**src/rtl/apb_arb_pkg.sv**
```systemverilog
// Shared definitions for the two-requester APB request arbiter.
// Holds the FSM state encoding and the default bus widths.
package apb_arb_pkg;

    localparam int ADDR_W_DEF = 32;
    localparam int DATA_W_DEF = 32;

    typedef enum logic [1:0] {
        IDLE  = 2'd0,
        ISSUE = 2'd1,
        WAIT  = 2'd2,
        RESP  = 2'd3
    } arb_state_e;

endpackage

```
**src/rtl/rr_arb2.sv**
```systemverilog
// Two-way round-robin grant: one-hot or zero grant.
// The pointer remembers who won last, so a tie goes to the other requester.
module rr_arb2
    import apb_arb_pkg::*;
(
    input  logic       PCLK,
    input  logic       PRESETn,
    input  logic [1:0] req,
    input  logic       update,
    output logic [1:0] grant
);

    // 1 = requester 1 was granted last; reset value lets requester 0 win the first tie
    logic last_q;

    always_comb begin
        grant = 2'b00;
        case (req)
            2'b01:   grant = 2'b01;
            2'b10:   grant = 2'b10;
            2'b11:   grant = last_q ? 2'b01 : 2'b10;
            default: grant = 2'b00;
        endcase
    end

    always_ff @(posedge PCLK) begin
        if (!PRESETn) begin
            last_q <= 1'b1;
        end else if (update && (grant != 2'b00)) begin
            last_q <= grant[1];
        end
    end

endmodule

```
**src/rtl/apb_req_arbiter.sv**
```systemverilog
// Arbitrates two upstream request/response channels onto one APB master request port.
// Handshake: a request moves when valid and ready are both 1 at a PCLK edge; a response likewise.
module apb_req_arbiter
    import apb_arb_pkg::*;
#(
    parameter int ADDR_W = ADDR_W_DEF,
    parameter int DATA_W = DATA_W_DEF
) (
    input  logic              PCLK,
    input  logic              PRESETn,
    input  logic              req0_valid,
    input  logic              req0_write,
    input  logic [ADDR_W-1:0] req0_addr,
    input  logic [DATA_W-1:0] req0_wdata,
    output logic              req0_ready,
    input  logic              req1_valid,
    input  logic              req1_write,
    input  logic [ADDR_W-1:0] req1_addr,
    input  logic [DATA_W-1:0] req1_wdata,
    output logic              req1_ready,
    output logic              rsp0_valid,
    output logic [DATA_W-1:0] rsp0_rdata,
    output logic              rsp0_err,
    input  logic              rsp0_ready,
    output logic              rsp1_valid,
    output logic [DATA_W-1:0] rsp1_rdata,
    output logic              rsp1_err,
    input  logic              rsp1_ready,
    output logic              STREQ,
    output logic              SWRT,
    output logic              SSEL,
    output logic [ADDR_W-1:0] SADDR,
    output logic [DATA_W-1:0] SWDATA,
    input  logic [DATA_W-1:0] SRDATA,
    input  logic              PENABLE,
    input  logic              PREADY,
    input  logic              PSLVERR,
    output arb_state_e        dbg_state
);

    arb_state_e        state_q, state_d;
    logic [1:0]        grant;
    logic              accept;
    logic              done;
    logic              rsp_hs;
    logic              wr_q;
    logic              idx_q;
    logic [ADDR_W-1:0] addr_q;
    logic [DATA_W-1:0] wdata_q;
    logic [DATA_W-1:0] rdata_q;
    logic              err_q;

    rr_arb2 u_rr (
        .PCLK    (PCLK),
        .PRESETn (PRESETn),
        .req     ({req1_valid, req0_valid}),
        .update  (accept),
        .grant   (grant)
    );

    always_comb begin
        state_d    = state_q;
        accept     = 1'b0;
        done       = 1'b0;
        req0_ready = 1'b0;
        req1_ready = 1'b0;
        STREQ      = 1'b0;
        SSEL       = 1'b0;
        rsp0_valid = 1'b0;
        rsp1_valid = 1'b0;
        rsp_hs     = idx_q ? rsp1_ready : rsp0_ready;
        case (state_q)
            IDLE: begin
                // ready is gated by reset so nothing is accepted while PRESETn is low
                if (PRESETn && (grant != 2'b00)) begin
                    accept     = 1'b1;
                    req0_ready = grant[0];
                    req1_ready = grant[1];
                    state_d    = ISSUE;
                end
            end
            ISSUE: begin
                STREQ   = 1'b1;
                SSEL    = 1'b1;
                state_d = WAIT;
            end
            WAIT: begin
                SSEL = 1'b1;
                done = PENABLE && PREADY;
                if (done) state_d = RESP;
            end
            RESP: begin
                rsp0_valid = !idx_q;
                rsp1_valid = idx_q;
                if (rsp_hs) state_d = IDLE;
            end
            default: state_d = IDLE;
        endcase
    end

    always_ff @(posedge PCLK) begin
        if (!PRESETn) state_q <= IDLE;
        else          state_q <= state_d;
    end

    always_ff @(posedge PCLK) begin
        if (!PRESETn) begin
            wr_q    <= 1'b0;
            idx_q   <= 1'b0;
            addr_q  <= '0;
            wdata_q <= '0;
        end else if (accept) begin
            wr_q    <= grant[1] ? req1_write : req0_write;
            idx_q   <= grant[1];
            addr_q  <= grant[1] ? req1_addr  : req0_addr;
            wdata_q <= grant[1] ? req1_wdata : req0_wdata;
        end
    end

    // Response data is zeroed for writes so requesters never see stale bus data
    always_ff @(posedge PCLK) begin
        if (!PRESETn) begin
            rdata_q <= '0;
            err_q   <= 1'b0;
        end else if (done) begin
            rdata_q <= wr_q ? '0 : SRDATA;
            err_q   <= PSLVERR;
        end
    end

    assign SWRT       = wr_q;
    assign SADDR      = addr_q;
    assign SWDATA     = wdata_q;
    assign rsp0_rdata = rdata_q;
    assign rsp1_rdata = rdata_q;
    assign rsp0_err   = err_q;
    assign rsp1_err   = err_q;
    assign dbg_state  = state_q;

endmodule

```
**config.mk**
```make
export PLATFORM = ihp-sg13g2
export DESIGN_NAME = apb_req_arbiter
export DESIGN_NICKNAME = d
export VERILOG_FILES = /design/src/rtl/apb_arb_pkg.sv /design/src/rtl/rr_arb2.sv /design/src/rtl/apb_req_arbiter.sv
export SDC_FILE = /design/constraint.sdc
export NUM_CORES = 1
export LEC_CHECK = 0
export BUFFER_PORTS_ARGS = -buffer_cell sg13g2_buf_4
export CAP_MARGIN = 40
export CORE_ASPECT_RATIO = 1.1
export CORE_MARGIN = 24
export CORE_UTILIZATION = 49
export CTS_BUF_LIST = sg13g2_buf_8
export CTS_CLUSTER_SIZE = 6
export DETAILED_ROUTE_END_ITERATION = 10
export PLACE_DENSITY = 0.91
export SLEW_MARGIN = 20
export SYNTH_ARGS = -nofsm -noshare
export SYNTH_HDL_FRONTEND = slang
export SYNTH_SLANG_ARGS = --single-unit
```
**constraint.sdc**
```tcl
create_clock -name PCLK -period 1.2 [get_ports PCLK]
set_input_delay 0.24 -clock PCLK [delete_from_list [all_inputs] [get_ports PCLK]]
set_output_delay 0.24 -clock PCLK [all_outputs]
set_load 0.05 [all_outputs]
```
**ihp-sg13g2_excerpts/config.mk**
```make
# Some lines of ihp-sg13g2/config.mk
# A value set with ?= is a default, which the design's own settings replace.
export DONT_USE_CELLS += \
sg13g2_lgcp_1 \
sg13g2_sighold \
sg13g2_slgcp_1 \
sg13g2_dfrbp_2
export MIN_ROUTING_LAYER    ?= Metal2
export MAX_ROUTING_LAYER    ?= Metal5
```
**ihp-sg13g2_excerpts/tech.lef**
```lef
# Some lines of ihp-sg13g2/lef/sg13g2_tech.lef
LAYER Metal1
  TYPE ROUTING ;
  DIRECTION HORIZONTAL ;
  PITCH 0.42 ;
  WIDTH 0.16 ;
END Metal1
LAYER Metal2
  TYPE ROUTING ;
  DIRECTION VERTICAL ;
  PITCH 0.48 ;
  WIDTH 0.20 ;
END Metal2
LAYER Metal3
  TYPE ROUTING ;
  DIRECTION HORIZONTAL ;
  PITCH 0.42 ;
  WIDTH 0.20 ;
END Metal3
LAYER Metal4
  TYPE ROUTING ;
  DIRECTION VERTICAL ;
  PITCH 0.48 ;
  WIDTH 0.20 ;
END Metal4
LAYER Metal5
  TYPE ROUTING ;
  DIRECTION HORIZONTAL ;
  PITCH 0.42 ;
  WIDTH 0.20 ;
END Metal5
# Some lines of ihp-sg13g2/lef/sg13g2_stdcell.lef
SITE CoreSite
  CLASS CORE ;
  SIZE 0.48 BY 3.78 ;
END CoreSite
```
**ihp-sg13g2_excerpts/setRC.tcl**
```tcl
# Some lines of ihp-sg13g2/setRC.tcl
# kohm/um and pF/um, for estimates until the routed wires are extracted.
set_layer_rc -layer Metal2 -resistance 2.53519E-03 -capacitance 1.69121E-04
set_layer_rc -layer Metal3 -resistance 1.54329E-03 -capacitance 1.82832E-04
set_layer_rc -layer Metal4 -resistance 6.31424E-04 -capacitance 1.66454E-04
set_layer_rc -layer Metal5 -resistance 6.84051E-04 -capacitance 8.57431E-05
set_wire_rc -signal -resistance 2.07259E-03 -capacitance 1.73072E-04
set_wire_rc -clock -resistance 2.48603E-03 -capacitance 1.44812E-04
```
**ihp-sg13g2_excerpts/cells.lib**
```liberty
/* Excerpt of the cell library that the flow read, with its values unchanged. It holds, for a
   selection of cell families, the type with the most instances after synthesis. Some cells of the
   worst setup path after synthesis are included. Some of that path's arcs have their delay table,
   in full. Everything else is left out. */
/* ihp-sg13g2/lib/sg13g2_stdcell_typ_1p20V_25C.lib */
library (sg13g2_stdcell_typ_1p20V_25C) {
  delay_model : table_lookup;
  capacitive_load_unit (1,pf);
  leakage_power_unit : "1pW";
  time_unit : "1ns";
  voltage_unit : "1V";
  nom_temperature : 25;
  nom_voltage : 1.2;
  operating_conditions (sg13g2_stdcell_typ_1p20V_25C) {
    process : 1;
    temperature : 25;
    voltage : 1.2;
  }
  lu_table_template (TIMING_DELAY_7x7ds1) {
    variable_1 : input_net_transition;
    variable_2 : total_output_net_capacitance;
  }
  cell (sg13g2_and2_1) {
    area : 9.072;
    cell_leakage_power : 137.61;
    pin (X) {
      direction : "output";
      function : "(A*B)";
      max_capacitance : 0.3;
    }
    pin (A) {
      direction : "input";
      capacitance : 0.00254256;
    }
    pin (B) {
      direction : "input";
      capacitance : 0.00253612;
    }
  }
  cell (sg13g2_buf_1) {
    area : 7.2576;
    cell_leakage_power : 110.317;
    pin (X) {
      direction : "output";
      function : "A";
      max_capacitance : 0.3;
    }
    pin (A) {
      direction : "input";
      capacitance : 0.00226339;
    }
  }
  cell (sg13g2_buf_16) {
    area : 45.36;
    pin (X) {
      direction : "output";
      function : "A";
      max_capacitance : 4.8;
      timing () {
        related_pin : "A";
        timing_sense : positive_unate;
        timing_type : combinational;
        cell_fall (TIMING_DELAY_7x7ds1) {
          index_1 ("0.0186, 0.0966, 0.174, 0.3294, 0.6408, 1.263, 2.5074");
          index_2 ("0.001, 0.3744, 0.624, 1.0368, 1.728, 2.88, 4.8");
          values ( \
            "0.0631229, 0.12956, 0.165312, 0.223308, 0.320019, 0.480939, 0.749005", \
            "0.100157, 0.167888, 0.203552, 0.261638, 0.358405, 0.519348, 0.78702", \
            "0.124746, 0.194519, 0.230303, 0.288416, 0.385101, 0.546034, 0.813954", \
            "0.160312, 0.234926, 0.270804, 0.328902, 0.425571, 0.586231, 0.854067", \
            "0.208986, 0.292811, 0.329244, 0.386726, 0.482565, 0.643289, 0.910704", \
            "0.26891, 0.367907, 0.406347, 0.464199, 0.560185, 0.719694, 0.985989", \
            "0.346639, 0.465055, 0.50836, 0.569306, 0.66554, 0.826143, 1.0922" \
          );
        }
      }
    }
    pin (A) {
      direction : "input";
      capacitance : 0.0170499;
    }
  }
  cell (sg13g2_dfrbpq_1) {
    area : 48.9888;
    cell_leakage_power : 510.516;
    pin (Q) {
      direction : "output";
      function : "IQ";
      max_capacitance : 0.3;
      timing () {
        related_pin : "CLK";
        timing_sense : non_unate;
        timing_type : rising_edge;
        cell_fall (TIMING_DELAY_7x7ds1) {
          index_1 ("0.0186, 0.0966, 0.174, 0.3294, 0.6408, 1.263, 2.5074");
          index_2 ("0.001, 0.0234, 0.039, 0.0648, 0.108, 0.18, 0.3");
          values ( \
            "0.154285, 0.209118, 0.243731, 0.300859, 0.396453, 0.555453, 0.820278", \
            "0.191894, 0.246853, 0.281603, 0.338701, 0.434144, 0.593605, 0.857955", \
            "0.217177, 0.272107, 0.306819, 0.363899, 0.459339, 0.618299, 0.883161", \
            "0.253708, 0.308658, 0.343414, 0.400468, 0.495945, 0.654813, 0.919667", \
            "0.304544, 0.359502, 0.394272, 0.451322, 0.546755, 0.705678, 0.97054", \
            "0.373717, 0.428682, 0.463415, 0.520528, 0.615938, 0.774976, 1.03977", \
            "0.460282, 0.51517, 0.549932, 0.607023, 0.702482, 0.861511, 1.12629" \
          );
        }
      }
    }
    pin (CLK) {
      direction : "input";
      capacitance : 0.00276968;
    }
    pin (D) {
      direction : "input";
      capacitance : 0.00141962;
    }
    pin (RESET_B) {
      direction : "input";
      capacitance : 0.00508666;
    }
    ff (IQ,IQN) {
      clear : "RESET_B'";
      clocked_on : "CLK";
      next_state : "D";
    }
  }
  cell (sg13g2_mux2_1) {
    area : 18.144;
    cell_leakage_power : 246.339;
    pin (X) {
      direction : "output";
      function : "(!S*A0)+(S*A1)";
      max_capacitance : 0.3;
    }
    pin (A0) {
      direction : "input";
      capacitance : 0.00278055;
    }
    pin (A1) {
      direction : "input";
      capacitance : 0.00288461;
    }
    pin (S) {
      direction : "input";
      capacitance : 0.00505031;
    }
  }
}
```
# Cells and area after synthesis, for the excerpt's cell types
# synth_cell_usage
cell	count	area_um2
mux2_1	133	2413.2
dfrbpq_1	102	4996.9
and2_1	68	616.9
buf_1	46	333.8
buf_16	1	45.4
types not in the excerpt (20)	148	1564.0
total	498	9970.1

# Worst setup path after synthesis, arc by arc
# OpenSTA, ideal clock, no wires.
# synth_launch
kind	flip-flop to output port
launch_clk_at_ns	0.0000
# synth_path_arcs
cell	pins	edge_in_out	input_transition_ns	fanout	output_load_pF	arc_delay_ns	t_out_ns
dfrbpq_1	CLK->Q	rise->fall	0.0000	2	0.0668	0.2962	0.2962
buf_16	A->X	fall->fall	0.2079	7	0.0458	0.1410	0.4372
nor4_2	A->Y	fall->rise	0.0323	1	0.0027	0.1256	0.5628
buf_2	A->X	rise->rise	0.0864	6	0.0280	0.1305	0.6934
buf_8	A->X	rise->rise	0.0690	10	0.0492	0.0994	0.7928
buf_8	A->X	rise->rise	0.0397	10	0.0484	0.0847	0.8775
and3_1	B->X	rise->rise	0.0381	1	0.0500	0.2571	1.1346
# synth_path_end
arrival_time_ns	1.1346
required_ns	0.9600
setup_slack_ns	-0.1746

==> implementation parameters <==
Parameter                              Value

Clock tree
  CTS tree    built
  Clock Tree Buf Depth    2
  Source-to-sink clock delay at the later pin of the worst-skew pair    0.23 ns
  Clock transition at the registers of the reported paths    0.03 ns
  Clock buffer count from CTS    17
  CTS HTree Levels    4
  Clock sink count    102
  Library cell used as clock root buffer    buf_8

GRT
  Global-route usage over all layers    0.106
  Overall overflow remaining after global route    0
  Antenna violations before repair    0
  Via count of the first global-routing pass    5,129
  Largest net degree at the start of global routing    17
  Wire length of the first global-routing pass    41,700 um

Hold path
  HP Class    in -> reg
  Worst hold path startpoint    PSLVERR
  Worst hold stages    3
  Worst Hold Endpoint    rsp0_err

STA
  Count of final setup violators    0
  Slew headroom    0.916
  Clock period minus worst slack    1.18 ns
  Pins over their fanout limit    1
  Final period util    0.987
  Setup repair after global routing missed its margin    true
  Final max-slew violation count    0
  Highest attainable clock frequency    844 MHz
  Slew of the pin with the lowest slew margin    0.211 ns
  Worst-case clock skew    0.00467 ns
  Final hold violation count    0

Logic synthesis
  Number of standard cells after synthesis    498
  Cell Area, Synth    9970 um2
  Post-Syn Area per Cell    20.0 um2
  Seq/Total Area, Yosys    0.501
  Primary FF master, synth    dfrbpq_1
  Flops & latches, synth    102
  Number of distinct library cells after synthesis    25
  Yosys warnings    1

Setup path
  Buffers plus inverters on the worst setup path    2
  Family with the most delay on the worst path    simple AND/OR/NAND/NOR gates
  CP Cell Sequence    nor4_2, buf_2, and3_2, buf_8
  Largest stage delay, worst path    0.20 ns
  Register-to-register setup slack    0.06 ns
  Maximum fanout encountered on the critical timing path    4
  Beginning of the worst register-to-register path    u_rr.last_q
  Arrival @ worst endpoint    0.94 ns
  Cell depth of the worst flop-to-flop path    7
  Crit-path slowest cell    dfrbpq_2
  Kind of critical path    reg -> out
  Startpoint class of the critical path    flip-flop
  Required time at the endpoint of the critical path    0.96 ns
  Endpoint class of the critical path    output port
  Endpoint of the most critical register-to-register path    SADDR[13]

Drt
  Aggregate routed wire length    29,200 um
  # DRC    0
  Drt pass-1 iters    4
  Number of violations reported at the end of detailed-routing iteration 0    264
  Residual antenna-violating net count after detailed routing    0
  Routed len/inst    31.2 um
  Total number of vias    4,642
  Via count normalized by instance count    4.96

Die
  Horizontal extent of the die    184 um
  Vertical die dimension    198 um
  Area of the core region    19,500 um2
  Num tapcells    0
  Initial Utilization    0.511
  Area enclosed by the die boundary    36,400 um2
  Num rows    38
  IO Count    310

Layout
  Final nets    1,098
  Leading cell type in the layout, fill and taps excluded    buf_4
  Most frequent cells in the layout    buf_4 (309), mux2_1 (133), tiehi (102)
  Share of post-route cells with drive strength above 1    0.390
  Post-route cell area    15,800 um2
  Diode count    0
  Area added between synthesis and finish    58.8%

Power and ir drop
  Power density relative to cell area    590 nW/um2
  Max rail drop VDD    20.1 mV
  Total Power    9350 uW
  Leakage power of the design    0.400 uW

Status
  Result of the run    finished with violations
  Violated checks    fanout limit

Placement
  GP Congestion    0.636
  Total of buffers placed on input and output ports    309
  Detailed placement HPWL    25,400 um
  Placed Area    15,200 um2

Job
  Max-cap violations    0
-- synth_stat cells, types with 2 or more instances --
library cell | number | share of area
nand2b_1 | 2 | 0.0018
buf_4 | 6 | 0.0087
dfrbpq_1 | 102 | 0.50
buf_2 | 12 | 0.011
nor2_1 | 3 | 0.0022
and2_1 | 68 | 0.062
a21oi_1 | 35 | 0.032
inv_1 | 2 | 0.0011
buf_1 | 46 | 0.033
buf_8 | 7 | 0.017
nand2_1 | 36 | 0.026
o21ai_1 | 2 | 0.0018
nand3b_1 | 33 | 0.042
mux2_1 | 133 | 0.24
-- layer usage --
layer   routed length (um)  vias up  track usage
Metal1                   -     2512            -
Metal2               15500     2080        0.265
Metal3               13500       48        0.170
Metal4                 221        2            0
Metal5                   7        -            0
-- power by group --
| part | internal [uW] | switching (uW) | total (uW) |
|---|---|---|---|
| Clock | 1060 | 826 | 1880 |
| Combinational | 1180 | 1140 | 2330 |
| Sequential | 5010 | 130 | 5140 |
| Total | 7250 | 2100 | 9350 |
-- state kept, by name (all words and copies together) (netlist names) --
| register | count |
|---|---|
| SWDATA | 32 |
| rsp0_rdata | 32 |
| SWRT | 1 |
| idx_q | 1 |
| SADDR | 32 |
| rsp0_err | 1 |
| u_rr.last_q | 1 |
| dbg_state | 2 |
-- worst reg2reg max path: stages (launching register included) --
cell and delay (ns):
dfrbpq_1 0.21, a21oi_2 0.11, buf_8 0.10, buf_4 0.12
buf_8 0.11, buf_16 0.08, mux2_1 0.17, mux2_1 0.12
-- worst max path at each step --
| stage | from | to | slack (ns) | depth (start not counted) |
|---|---|---|---|---|
| 5_1_grt | dbg_state[0] | req0_ready | -0.05 | 4 |
| 3_5_place_dp | PRESETn | SWDATA[12] | -0.05 | 6 |
| 6_report | dbg_state[0] | req0_ready | 0.02 | 4 |
| 4_1_cts | dbg_state[0] | req0_ready | -0.004 | 4 |
| 3_3_place_gp | PRESETn | SWDATA[12] | -0.004 | 6 |
| 2_1_floorplan | dbg_state[0] | req0_ready | -0.02 | 6 |
-- stage by stage --
stage / worst slack, ns / std cells / TNS, ns / hold WS (ns) / util
detailed placement: -0.0517 / 897 / -0.658 / 0.310 / 0.781
floorplan: -0.0250 / 599 / -0.0250 / 0.317 / -
CTS: -0.00365 / 934 / -0.00365 / 0.166 / 0.810
global route: -0.0487 / 935 / -0.0856 / 0.173 / 0.811
finish: 0.0152 / 935 / 0 / 0.180 / 0.811
global placement: -0.00432 / 897 / -0.0299 / 0.300 / 0.781
-- cell type report --
type	count	area, um2
clock buffers	17	401
clock inverters	10	54.4
fillers	711	3680
inverters	4	39.9
multi-input cells	319	4190
flip-flops and latches	102	5000
tie cells	102	740
repair buffers	381	5400
-- repair_timing --
action / in CTS / in global routing
setup buffers: 10 / 1
pin swaps: 1 / 1
gates resized for setup: 2 / 5
setup endpoints to repair: 3 / 31
hold buffers: 0 / 0
-- cells by family (layout without fill, tap and decap cells) --
logic type                Yosys count  count (layout)  synth area share
muxes                             133             133             0.242
xor gates and xnor gates            1               1           0.00146
DFF                               102             102             0.501
buffers and inverters              76             412            0.0783
other                               1             102          0.000728
AOI/OAI and AO/OA                  38              38            0.0351
and+or+nand+nor                   147             147             0.141
No activity file was read; power rests on OpenSTA's default activity.
